### src/rtl/ups_rst_seq.sv
// Staged reset sequencer: power-on reset, then ordered, staggered release of NUM_CH
// reset domains, with per-channel re-reset that re-runs the release from that channel.
module ups_rst_seq #(
    parameter int NUM_CH         = 4,
    parameter int CNT_W          = 8,
    parameter int POR_CYCLES     = 255,
    parameter int HOLD_CYCLES    = 255,
    parameter int STAGGER_CYCLES = 16
) (
    input  logic              clk,
    input  logic              rst,
    input  logic [NUM_CH-1:0] rst_req,
    output logic              por_n,
    output logic [NUM_CH-1:0] rst_n,
    output logic              seq_busy,
    output logic              seq_done,
    output logic [1:0]        seq_state
);

    localparam int IDX_W = $clog2(NUM_CH + 1);
    localparam logic [CNT_W-1:0] POR_LAST  = CNT_W'(POR_CYCLES - 1);
    localparam logic [CNT_W-1:0] HOLD_LAST = CNT_W'(HOLD_CYCLES - 1);
    localparam logic [CNT_W-1:0] STAG_LAST = CNT_W'(STAGGER_CYCLES - 1);
    localparam logic [IDX_W-1:0] LAST_CH   = IDX_W'(NUM_CH - 1);

    typedef enum logic [1:0] {
        ST_POR     = 2'd0,
        ST_HOLD    = 2'd1,
        ST_RELEASE = 2'd2,
        ST_RUN     = 2'd3
    } state_t;

    state_t            state;
    logic [CNT_W-1:0]  cnt;
    // In HOLD, idx is the channel being held; in RELEASE, the next channel to release.
    logic [IDX_W-1:0]  idx;

    logic [IDX_W-1:0]  req_ch;
    logic [IDX_W-1:0]  held_ch;
    logic [IDX_W-1:0]  new_start;
    logic [NUM_CH-1:0] keep_mask;
    logic [NUM_CH-1:0] rel_mask;

    // A request restarts from the lower of the requested channel and the lowest
    // channel still in reset, so the thermometer shape of rst_n is preserved.
    always_comb begin
        req_ch    = IDX_W'(NUM_CH);
        held_ch   = IDX_W'(NUM_CH);
        keep_mask = '0;
        rel_mask  = '0;
        for (int i = NUM_CH - 1; i >= 0; i--) begin
            if (rst_req[i]) req_ch = IDX_W'(i);
            if (!rst_n[i])  held_ch = IDX_W'(i);
        end
        new_start = (req_ch < held_ch) ? req_ch : held_ch;
        for (int i = 0; i < NUM_CH; i++) begin
            keep_mask[i] = (IDX_W'(i) < new_start);
            rel_mask[i]  = (IDX_W'(i) == idx);
        end
    end

    always_ff @(posedge clk) begin
        if (rst) begin
            state    <= ST_POR;
            cnt      <= '0;
            idx      <= '0;
            por_n    <= 1'b0;
            rst_n    <= '0;
            seq_done <= 1'b0;
        end else begin
            seq_done <= 1'b0;
            if (state != ST_POR && (|rst_req)) begin
                rst_n <= rst_n & keep_mask;
                cnt   <= '0;
                idx   <= new_start;
                state <= ST_HOLD;
            end else begin
                case (state)
                    ST_POR: begin
                        if (cnt == POR_LAST) begin
                            por_n <= 1'b1;
                            cnt   <= '0;
                            idx   <= '0;
                            state <= ST_HOLD;
                        end else begin
                            cnt <= cnt + 1'b1;
                        end
                    end
                    ST_HOLD: begin
                        if (cnt == HOLD_LAST) begin
                            rst_n <= rst_n | rel_mask;
                            cnt   <= '0;
                            if (idx == LAST_CH) begin
                                seq_done <= 1'b1;
                                state    <= ST_RUN;
                            end else begin
                                idx   <= idx + 1'b1;
                                state <= ST_RELEASE;
                            end
                        end else begin
                            cnt <= cnt + 1'b1;
                        end
                    end
                    ST_RELEASE: begin
                        if (cnt == STAG_LAST) begin
                            rst_n <= rst_n | rel_mask;
                            cnt   <= '0;
                            if (idx == LAST_CH) begin
                                seq_done <= 1'b1;
                                state    <= ST_RUN;
                            end else begin
                                idx <= idx + 1'b1;
                            end
                        end else begin
                            cnt <= cnt + 1'b1;
                        end
                    end
                    default: begin
                        cnt <= '0;
                    end
                endcase
            end
        end
    end

    assign seq_busy  = ~por_n | ~(&rst_n);
    assign seq_state = state;

endmodule

### config.mk
export PLATFORM = asap7
export DESIGN_NAME = ups_rst_seq
export DESIGN_NICKNAME = d
export VERILOG_FILES = /design/src/rtl/ups_rst_seq.sv
export SDC_FILE = /design/constraint.sdc
export NUM_CORES = 1
export LEC_CHECK = 0
export ABC_AREA = 1
export BUFFER_PORTS_ARGS = -buffer_cell BUFx4_ASAP7_75t_R
export CELL_PAD_IN_SITES_DETAIL_PLACEMENT = 1
export CELL_PAD_IN_SITES_GLOBAL_PLACEMENT = 1
export CORE_MARGIN = 1
export CORE_UTILIZATION = 35
export CORNER = WC
export CTS_BUF_LIST = BUFx4_ASAP7_75t_R BUFx8_ASAP7_75t_R BUFx16f_ASAP7_75t_R
export DETAILED_ROUTE_END_ITERATION = 6
export PLACE_DENSITY_LB_ADDON = 0.1
export SLEW_MARGIN = 20
export SYNTH_ARGS = -nofsm -noshare
export SYNTH_HDL_FRONTEND = slang
export SYNTH_SLANG_ARGS = --single-unit
export TNS_END_PERCENT = 10
### constraint.sdc
# times in ps, capacitances in fF
create_clock -name clk -period 353 [get_ports clk]
set_clock_uncertainty 10 [all_clocks]
set_input_delay 70.6 -clock clk [delete_from_list [all_inputs] [get_ports clk]]
set_output_delay 70.6 -clock clk [all_outputs]
set_load 2 [all_outputs]
Word-level counts from Yosys, hierarchy flattened
Index checks and enable logic that the tools add are counted.
{"block": "classes", "n_reduce_logical": 16, "bitwise": 6, "mux": 33, "addsub": 2, "n_eq_ne": 16, "n_lt_le_gt_ge": 5}
{"cell": "$mux W3", "n": 14}
{"cell": "$mux W8", "n": 2}
{"cell": "$pmux W8 S2", "n": 1}
{"cell": "$mux W4", "n": 3}
{"cell": "$ne A3 B3 Y1 const B", "n": 4}
{"cell": "$reduce_and A5 Y1", "n": 2}
{"cell": "$pmux W3 S3", "n": 1}
{"cell": "$add A8 B1 Y8 const B", "n": 1}
{"cell": "$eq A8 B4 Y1 const B", "n": 1}
{"cell": "$eq A8 B8 Y1 const B", "n": 1}
{"cell": "$mux W2", "n": 4}
{"cell": "$ne A2 B2 Y1 const B", "n": 4}
{"cell": "$pmux W4 S2", "n": 1}
{"cell": "$reduce_and A4 Y1", "n": 2}
{"cell": "$eq A2 B3 Y1 const A", "n": 2}
{"cell": "$lt A1 B3 Y1 const A", "n": 2}
{"cell": "$lt A2 B3 Y1 const A", "n": 2}
{"cell": "$pmux W2 S3", "n": 1}
{"cell": "$reduce_and A3 Y1", "n": 2}
{"cell": "$reduce_bool A3 Y1", "n": 2}
{"cell": "$mux W1", "n": 5}
{"cell": "$and A4 B4 Y4", "n": 1}
{"cell": "$or A4 B4 Y4", "n": 1}
{"cell": "$reduce_bool A4 Y1", "n": 1}
{"cell": "15 further kinds", "n": 18}
{"block": "totals", "input_bits": 6, "ff_bits": 19}

Longest topological paths before layout
Gate-level depths: netlist (run 1).
{"block": "logic_depth", "ltp_word": 9, "mapped_depth": 10, "mapped_depth_nobuf": 10}

Least setup slack after synthesis (run 1)
No wires, ideal clock.
{"block": "synth_timing", "kind": "flip-flop to flip-flop", "startpoint": "register cnt[0]", "endpoint": "register rst_n[3]", "n_path_buf": 0, "path_slack_ps": -48.7, "arrival_time_ps": 364.0, "setup_ps": 27.8, "synth_period_minus_slack_ps": 401.7, "path_stages_with_launch": 9, "path_cell_list": "DFFHQNx1 NOR2x2 AND3x1 INVx2 OAI21x1 NOR2x1 NOR2x2 AO21x1 AND2x4"}
{"block": "synth_via", "elab_chain_len": 3, "elab_cells_between_ends": 5, "classes_between": "eq/ne (4); reduce/logical (1)"}
{"element": "start: declaration", "line_no": "34", "text": "logic [CNT_W-1:0] cnt;"}
{"element": "start signal: assignment", "line_no": "86", "text": "cnt <= cnt + 1'b1;"}
{"element": "start signal: assignment", "line_no": "101", "text": "cnt <= cnt + 1'b1;"}
{"element": "start signal: assignment", "line_no": "115", "text": "cnt <= cnt + 1'b1;"}
{"element": "$eq A8 B4 Y1 / $eq A8 B8 Y1 (equally long branches)", "line_no": "105, 90"}
{"element": "$ne A3 B3 Y1 (no line)"}
{"element": "$reduce_and A3 Y1 (no line) *"}
{"element": "end signal: assignment", "line_no": "73", "text": "rst_n <= rst_n & keep_mask;"}
{"element": "end signal: assignment", "line_no": "91", "text": "rst_n <= rst_n | rel_mask;"}
{"element": "end signal: assignment", "line_no": "106", "text": "rst_n <= rst_n | rel_mask;"}
{"element": "end: declaration", "line_no": "14", "text": "output logic [NUM_CH-1:0] rst_n,"}
Every way passes the cells marked *; elsewhere a longest branch is shown, timed or not.
A chain may end at the register's enable or synchronous reset.

Final worst setup path (run 1)
{"block": "layout_timing", "startpoint": "register rst_n[1]", "endpoint": "output seq_busy"}
{"block": "layout_via", "elab_chain_len": 3}
{"element": "$reduce_and A4 Y1", "line_no": "126", "text": "assign seq_busy = ~por_n | ~(&rst_n);"}
{"element": "$not A1 Y1", "line_no": "126"}
{"element": "$or A1 B1 Y1", "line_no": "126"}
{"element": "end: declaration", "line_no": "15", "text": "output logic seq_busy,"}
No other way between the ends.

==> impl_metrics.ini, run 1 <==
[sta]
hold_slack_ps = 11.4
setup_viol = 16
rsz0062_at_grt = yes
slew_violations = 0
hold_violations = 0
worstMarginPinSlew_ps = 102
tns_ps = -291
layout_min_cycle_time_ps = 391
fin_crit_sh = 1.11
max_clock_freq_ghz = 2.56
slew_headroom = 0.681
layout_setup_ws_ps = -37.9

[floorplanning]
num_rows = 27
num_io_pins = 15
start_util = 0.363
die_w_microns = 9.53
core_sq_um = 54.7
die_y_microns = 9.53
die-area_sq_um = 90.9

[placement]
dp.cells = 294
gp_congestion = 0.528
dp_hpwl_microns = 387
numPortBuffers = 14

[power]
p_seq_frac = 0.552
cellPowerDensity_nw_per_um2 = 3270
cellInternalPower_w = 0.0000693
ir_drop_v = 0.00103
leakage_nw = 476
power.share.clock = 0.316
power_frac_comb = 0.132
swShare = 0.252
p_switching_w = 0.0000235

[layout]
fin_nets = 254
fin_cells = 301
fillers = 426
post-route-util = 0.522
area_growth_pct = 43.8
antenna_cells = 0
drive_gt1_frac = 0.490

[worst_hold_path]
hold_class = primary input to flip-flop

[synthesis]
synth_cell_type_count = 26
synth_top_flop_cell = DFFHQNx1
synthCells = 172
ys_seq_area_frac = 0.279
synth-seq-cells = 19
netlist_area_sq_um = 19.9
syn-num-nets = 178
synth.avg_cell_area_sq_um = 0.115
synthArstFlopShare = 0
yosys_warnings = 1

[global_route]
grt.busiest_layer = M3
grt_max_degree = 12
use_m4 = 0.0142
grt_use_m2 = 0.143
grt_pass1_vias = 1744
use_m3 = 0.145
grt_pass1_wl_microns = 767
track_usage = 0.0668
grt_overflow_total = 0

[setup_path]
cp_cell_sequence = NOR2x1 > AND2x4 > BUFx3 > NAND2x1 > BUFx4f
endpoint = seq_busy
required_ps = 272
slowest_stage = DFFHQNx1
critPathLaunch = rst_n[1]
cp_num_cells = 5
end_kind = output pin
rr_worst_depth = 8
cp.arrival_ps = 310
worstPathMaxFanout = 3
r2r-start = cnt[1]
critPathBufInv = 2
start_kind = flip-flop
r2r_end = rst_n[3]
crit_family = flip-flops
path_class = flip-flop to output pin
rrSetupSlack_ps = -34
slowest_delay_ps = 91

[detailed_routing]
ant_nets = 0
vias = 1637
routed_wl_microns = 446
wire_per_inst_microns = 1.48
drc = 0
drt-initial-drc-count = 13
first_pass_iters = 2
via_per_inst = 5.44

[clocking]
cts.clk_slew.worst_paths_ps = 34
clock_sink_count = 19
clockBufferDepth = 2
cts_inserted_buffers = 3
clockRootBuffer = BUFx4
clkLatencyLatePin_ps = 76
htree_levels = 1
cts_tree = built

[status]
violations = negative setup slack
status = finished with violations

[flow_run]
cap_violations = 0
[routing by layer]
layer	routed length (microns)	vias to the layer above
M4	19	11
M1	-	702
M5	10	0
M6	0	0
M7	0	-
M2	185	890
M3	230	34
[cells in the mapped netlist, drive strengths merged, types with 3 or more instances]
cell | instances | area [sq um]
AOI21 | 11 | 1.28
OA21 | 5 | 0.510
XOR2 | 4 | 0.642
OAI21 | 14 | 1.63
AO21 | 5 | 0.437
NOR2 | 17 | 1.78
AND4 | 3 | 0.321
AND3 | 12 | 1.17
NAND2 | 28 | 2.57
AND2 | 12 | 1.17
DFFHQN | 19 | 5.54
INV | 32 | 1.53
[final cells by class]
type                    count  area, sq um  area share
clock inverters             1       0.0583     0.00204
well taps                  54         1.57      0.0551
repair buffers             71         6.33       0.222
multi-input cells         121         13.2       0.460
flip-flops and latches     19         5.54       0.194
inverters                  32         1.60      0.0562
clock buffers               3        0.306      0.0107
[repair_timing]
| item | 4_1_cts | 5_1_grt |
|---|---|---|
| hold endpoints to repair | 0 | 0 |
| endpoints found under the setup margin | 24 | 25 |
| resized for setup | 24 | 12 |
| hold buffers | 0 | 0 |
| gates cloned | 0 | 0 |
| pin swaps | 10 | 2 |
| setup buffers | 2 | 1 |
[power by group through the flow]
stage	registers (W)	logic, W	clock network, W
after global placement	0.0000536	0.0000116	0
after global routing	0.0000515	0.0000129	0.0000314
after detailed placement	0.0000536	0.0000118	0
after CTS	0.0000515	0.0000122	0.0000302
after floorplan	0.0000536	0.00000724	0
final	0.0000515	0.0000123	0.0000295
[state kept, by name, summed over array words and instances (netlist names)]
name and flops:
cnt 8, por_n 1, seq_done 1, rst_n 4
seq_state 2, idx 3
[through the flow]
stage / area [sq um] / setup WS (ps) / total power (W)
after global placement: 26.9 / -43.0 / 0.0000652
after detailed placement: 26.9 / -47.2 / 0.0000654
final: 28.6 / -37.9 / 0.0000933
after floorplan: 19.9 / -44.3 / 0.0000609
after CTS: 28.2 / -39.8 / 0.0000939
after global routing: 28.6 / -51.4 / 0.0000959
[cells in the final DEF, fill, tap and decap left out]
cell	instances
BUFx2	41
NAND2x1	24
INVx1	23
DFFHQNx1	19
OAI21x1	14
BUFx4	12
AOI21x1	11
NOR2x1	10
AND3x1	10
BUFx3	10
BUFx6f	9
AND2x2	8
NOR2x2	7
INVx2	6
AO21x1	5
OA21x2	5
AND2x4	4
NAND2x2	4
XOR2x2	4
INVx3	3
AND4x1	2
OA211x2	2
NAND3x1	2
OR3x1	2
BUFx4f	2
INVx4	1
AND4x2	1
AND3x4	1
AND3x2	1
OR4x1	1
AOI211x1	1
NOR3x1	1
AND5x1	1
[cell families after synthesis]
family | Yosys count | share of synthesized area
DFF | 19 | 0.279
AOI/OAI and AO/OA | 38 | 0.215
and+or+nand+nor | 79 | 0.396
buffers and inverters | 32 | 0.0771
xor gates and xnor gates | 4 | 0.0323
[worst min-delay path by stage]
stage | from | endpoint | slack (ps) | cells after the start
after detailed placement | rst | idx[0] | 95 | 2
after floorplan | rst | idx[0] | 52 | 1
after global routing | rst | idx[0] | 12 | 2
final | rst | idx[0] | 11 | 2
after CTS | rst | idx[0] | 11 | 2
after global placement | rst | idx[0] | 95 | 2
Power figures use the tool's default switching activity.
==> inputs of run 2 (changes only) <==
--- a/config.mk
+++ b/config.mk
@@ -14,8 +14,7 @@
 export CORNER = WC
 export CTS_BUF_LIST = BUFx4_ASAP7_75t_R BUFx8_ASAP7_75t_R BUFx16f_ASAP7_75t_R
 export DETAILED_ROUTE_END_ITERATION = 6
-export PLACE_DENSITY_LB_ADDON = 0.1
-export SLEW_MARGIN = 20
+export PLACE_DENSITY_LB_ADDON = 0.05
 export SYNTH_ARGS = -nofsm -noshare
 export SYNTH_HDL_FRONTEND = slang
 export SYNTH_SLANG_ARGS = --single-unit
==> run 2 against run 1 <==
Via count down 1.3%. The flow still finishes with violations (negative setup slack). Clock power rose by 6%. Routed wire length down 3.4%. Largest power group unchanged. Flip-flop and latch count did not move. Non-clock buffer count is 2 lower.
==> impl_metrics.ini, run 2 (synthesized netlist as in run 1, its figures left out) <==
[global_route]
track_usage = 0.0654
grt_pass1_vias = 1716
grt_pass1_wl_microns = 755
grt_overflow_total = 0
grt_max_degree = 11

[detailed_routing]
wire_per_inst_microns = 1.44
drt-initial-drc-count = 16
routed_wl_microns = 431
drc = 0
ant_nets = 0
vias = 1616
first_pass_iters = 2
via_per_inst = 5.40

[floorplanning]
num_io_pins = 15
num_rows = 27
start_util = 0.363
die_y_microns = 9.53
die_w_microns = 9.53
die-area_sq_um = 90.9
core_sq_um = 54.7

[clocking]
cts_tree = built
clkLatencyLatePin_ps = 74
ctsHoldBuffers = 0
clock_sink_count = 19
cts.clk_slew.worst_paths_ps = 34
clockBufferDepth = 2
cts_inserted_buffers = 3
clockRootBuffer = BUFx4
htree_levels = 1

[status]
violations = negative setup slack
status = finished with violations

[sta]
setup_viol = 13
max_clock_freq_ghz = 2.56
slew_violations = 0
tns_ps = -268
rsz0062_at_grt = yes
layout_min_cycle_time_ps = 390
layout_setup_ws_ps = -37.2
hold_violations = 0
worstMarginPinSlew_ps = 104
slew_headroom = 0.674
fin_crit_sh = 1.11

[placement]
dp_hpwl_microns = 369
gp_congestion = 0.535
dp_slack_ps = -41.4
numPortBuffers = 14

[setup_path]
r2r-start = cnt[1]
critPathLaunch = cnt[1]
cp.arrival_ps = 441
worstPathMaxFanout = 7
endpoint = rst_n[3]
path_class = flip-flop to flip-flop
start_kind = flip-flop
end_kind = flip-flop
rrSetupSlack_ps = -37
r2r_end = rst_n[3]
required_ps = 403
rr_worst_depth = 8

[power]
leakage_nw = 478
cellPowerDensity_nw_per_um2 = 3330
ir_drop_v = 0.00130

[layout]
antenna_cells = 0
final_common_cell = BUFx2
reg_top3 = cnt: 8 flops, rst_n: 4 flops, idx: 3 flops
area_growth_pct = 43.9
largest_reg_flops = 8
regMostFlops = cnt
drive_gt1_frac = 0.502
fillers = 425
layout_common_cells = BUFx2 (37), NAND2x1 (22), INVx1 (21), DFFHQNx1 (19), OAI21x1 (14)
fin_nets = 252

[flow_run]
cap_violations = 0

[worst_hold_path]
hold_class = primary input to flip-flop
run 2: cell types whose count changed in the layout (fill, tap and decap cells not counted), sizes merged:
cell | before | now
BUF | 74 | 73
INV | 33 | 32
run 2: power breakdown:
group | switching (W) | internal [W]
sequential | 0.000000687 | 0.0000509
combinational | 0.00000598 | 0.00000598
clock | 0.0000153 | 0.0000159
run 2: worst max-delay path, stage by stage, from the launching register on:
cell      delay, ps
DFFHQNx1        102
INVx1            21
AND4x1           56
NAND2x2          24
AOI21x1          35
NAND2x1          28
NOR2x2           34
AO21x1           36
AND2x4           28
run 2: per-layer routing:
layer | track usage | share of wire | wire length (microns) | up-vias
M1 | - | - | - | 698
M2 | 0.143 | 0.41 | 177 | 866
M3 | 0.139 | 0.51 | 220 | 43
M4 | 0.0202 | 0.058 | 25 | 9
M5 | 0.0120 | 0.019 | 8 | 0
M6 | 0 | 0 | 0 | 0
M7 | 0 | 0 | 0 | -
run 2: worst min-delay path by stage:
| stage | start | slack (ps) | end | cells past startpoint |
|---|---|---|---|---|
| 3_3_place_gp | cnt[5] | 89 | cnt[5] | 2 |
| 5_1_grt | rst | 13 | seq_state[0] | 2 |
| 6_report | rst | 14 | seq_state[0] | 2 |
| 4_1_cts | rst | 14 | seq_state[0] | 2 |
| 3_5_place_dp | cnt[5] | 90 | cnt[5] | 2 |
| 2_1_floorplan | rst | 52 | idx[0] | 1 |
run 2: metrics by stage:
stage	util	instance area, sq um	instances	hold slack (ps)	power (W)
6_report	0.522	28.6	299	13.9	0.0000952
4_1_cts	0.516	28.2	300	13.7	0.0000959
3_5_place_dp	0.487	26.6	290	89.6	0.0000656
2_1_floorplan	-	19.9	172	51.9	0.0000609
5_1_grt	0.522	28.6	299	13.5	0.0000978
3_3_place_gp	0.487	26.6	290	89.0	0.0000653
run 2: area by class of cell:
type | count | area [sq um] | share of cell area
well taps | 54 | 1.57 | 0.0551
inverters | 32 | 1.62 | 0.0566
multi-input cells | 121 | 13.2 | 0.462
repair buffers | 69 | 6.23 | 0.218
flip-flops and latches | 19 | 5.54 | 0.194
clock buffers | 4 | 0.408 | 0.0143
run 2: timing repair:
action,in CTS,in global routing
gates resized for setup,27,16
setup buffers,6,0
setup endpoints to repair,23,25
pin swaps,8,12
==> inputs of run 3 (changes only) <==
==> constraint.sdc (replaced) <==
# times in ps, capacitances in fF
create_clock -name clk -period 319 [get_ports clk]
set_clock_uncertainty 10 [all_clocks]
set_input_delay 63.8 -clock clk [delete_from_list [all_inputs] [get_ports clk]]
set_output_delay 63.8 -clock clk [all_outputs]
set_load 2 [all_outputs]
==> run 3 against run 2 <==
The run still ends with negative setup slack unresolved. Routed wire length rose by 3.9%. Worst setup slack got worse by 30 ps. Critical path depth did not move. Combinational power rose by 8%. Total power rose by 11%. Maximum frequency rose by 1.1%. Clock power rose by 13%. Flip-flop and latch count did not move. Final area rose by 1.1%. Sequential share of layout area fell by 0.21 points. Register-to-register slack got worse by 30 ps. Via count rose by 1.8%. Critical path type unchanged. Largest cell class unchanged.
==> impl_metrics.ini, run 3 (synthesized netlist as in run 1, its figures left out) <==
[status]
status = finished with violations
violations = negative setup slack

[sta]
tns_ps = -1255
rsz0062_at_grt = yes
layout_min_cycle_time_ps = 386
slew_headroom = 0.683
worstMarginPinSlew_ps = 102
setup_viol = 26
fin_crit_sh = 1.21
hold_violations = 0
max_clock_freq_ghz = 2.59
slew_violations = 0
layout_setup_ws_ps = -67.0

[layout]
regMostFlops = cnt
final_common_cell = BUFx2
reg_top3 = cnt: 8 flops, rst_n: 4 flops, idx: 3 flops
post-route-util = 0.528
largest_reg_flops = 8
layout_common_cells = BUFx2 (43), NAND2x1 (23), INVx1 (22), DFFHQNx1 (19), OAI21x1 (14)
fillers = 429
fin_cells = 305
antenna_cells = 0
area_growth_pct = 45.4
fin_nets = 258
drive_gt1_frac = 0.502

[setup_path]
worstPathMaxFanout = 6
required_ps = 369
slowest_delay_ps = 101
cp.arrival_ps = 436
start_kind = flip-flop
slowest_stage = DFFHQNx1
cp_cell_sequence = INVx1 > AND4x1 > NAND2x2 > AOI21x1 > NAND2x1 > NOR2x2 > AO21x1 > AND2x4
end_kind = flip-flop
path_class = flip-flop to flip-flop

[floorplanning]
die-area_sq_um = 90.9
start_util = 0.363
core_sq_um = 54.7
num_rows = 27
num_io_pins = 15
die_y_microns = 9.53
die_w_microns = 9.53

[power]
ir_drop_v = 0.00103
leakage_nw = 486
cellPowerDensity_nw_per_um2 = 3660

[clocking]
cts.clk_slew.worst_paths_ps = 33
ctsHoldBuffers = 0
clockRootBuffer = BUFx4
htree_levels = 1
cts_tree = built
clockBufferDepth = 2
cts_inserted_buffers = 3
clock_sink_count = 19
clkLatencyLatePin_ps = 74

[placement]
dp.cells = 288
dp_hpwl_microns = 368
gp_congestion = 0.525
numPortBuffers = 14

[worst_hold_path]
hold_class = primary input to flip-flop

[global_route]
track_usage = 0.0659
grt_pass1_vias = 1705
grt_max_degree = 11
grt_pass1_wl_microns = 751
grt_overflow_total = 0

[detailed_routing]
via_per_inst = 5.39
first_pass_iters = 2
wire_per_inst_microns = 1.47
vias = 1645
drt-initial-drc-count = 4
routed_wl_microns = 448
ant_nets = 0
drc = 0

[flow_run]
cap_violations = 0
-- run 3: layer usage --
| metal | global-route usage | vias up | wire, microns |
|---|---|---|---|
| M3 | 0.139 | 26 | 226 |
| M5 | 0.0187 | 0 | 11 |
| M6 | 0 | 0 | 0 |
| M7 | 0 | - | 0 |
| M1 | - | 710 | - |
| M4 | 0.0198 | 12 | 15 |
| M2 | 0.140 | 897 | 195 |
-- run 3: final timing paths --
kind,depth (start not counted),to,slack (ps),from
worst min register to register,2,por_n,99,por_n
worst max-delay path,8,rst_n[3],-67,cnt[1]
worst min-delay path,2,seq_state[0],4,rst
worst max register to register,8,rst_n[3],-67,cnt[1]
-- run 3: area by class of cell --
type	count	area, sq um	share of cell area
clock buffer	4	0.408	0.0141
sequential	19	5.54	0.192
timing repair buffer	75	6.63	0.230
tap	54	1.57	0.0545
multi-input combinational	121	13.1	0.453
inverter	32	1.63	0.0565
-- run 3: power by group --
| part | internal [W] | leakage, nW | total (W) | switching (W) |
|---|---|---|---|---|
| combinational | 0.00000643 | 431 | 0.0000134 | 0.00000657 |
| sequential | 0.0000563 | 48.4 | 0.0000571 | 0.000000771 |
| clock | 0.0000176 | 6.60 | 0.0000351 | 0.0000174 |
| total | 0.0000803 | 486 | 0.000106 | 0.0000248 |
-- run 3: worst max-delay path, delay by kind of cell, from the launching register on --
kind	cells	cell delay, ps
compound gates	2	70
simple gates	5	167
buf+inv	1	21
flops	1	101
-- run 3: per-stage QoR --
stage               setup slack, ps  hold WS [ps]  cell area (sq um)  power (W)
floorplan                     -78.3          45.1               19.9  0.0000673
global placement              -70.2          88.5               26.5  0.0000719
detailed placement            -71.2          88.7               26.5  0.0000722
CTS                           -67.5          2.69               28.6   0.000106
global route                  -81.6          4.68               28.9   0.000108
finish                        -67.0          3.83               28.9   0.000106
-- run 3: timing repair --
action / in CTS / in global routing
setup buffers: 9 / 4
resized for setup: 40 / 1
pin swaps: 12 / 9
endpoints found under the setup margin: 25 / 25
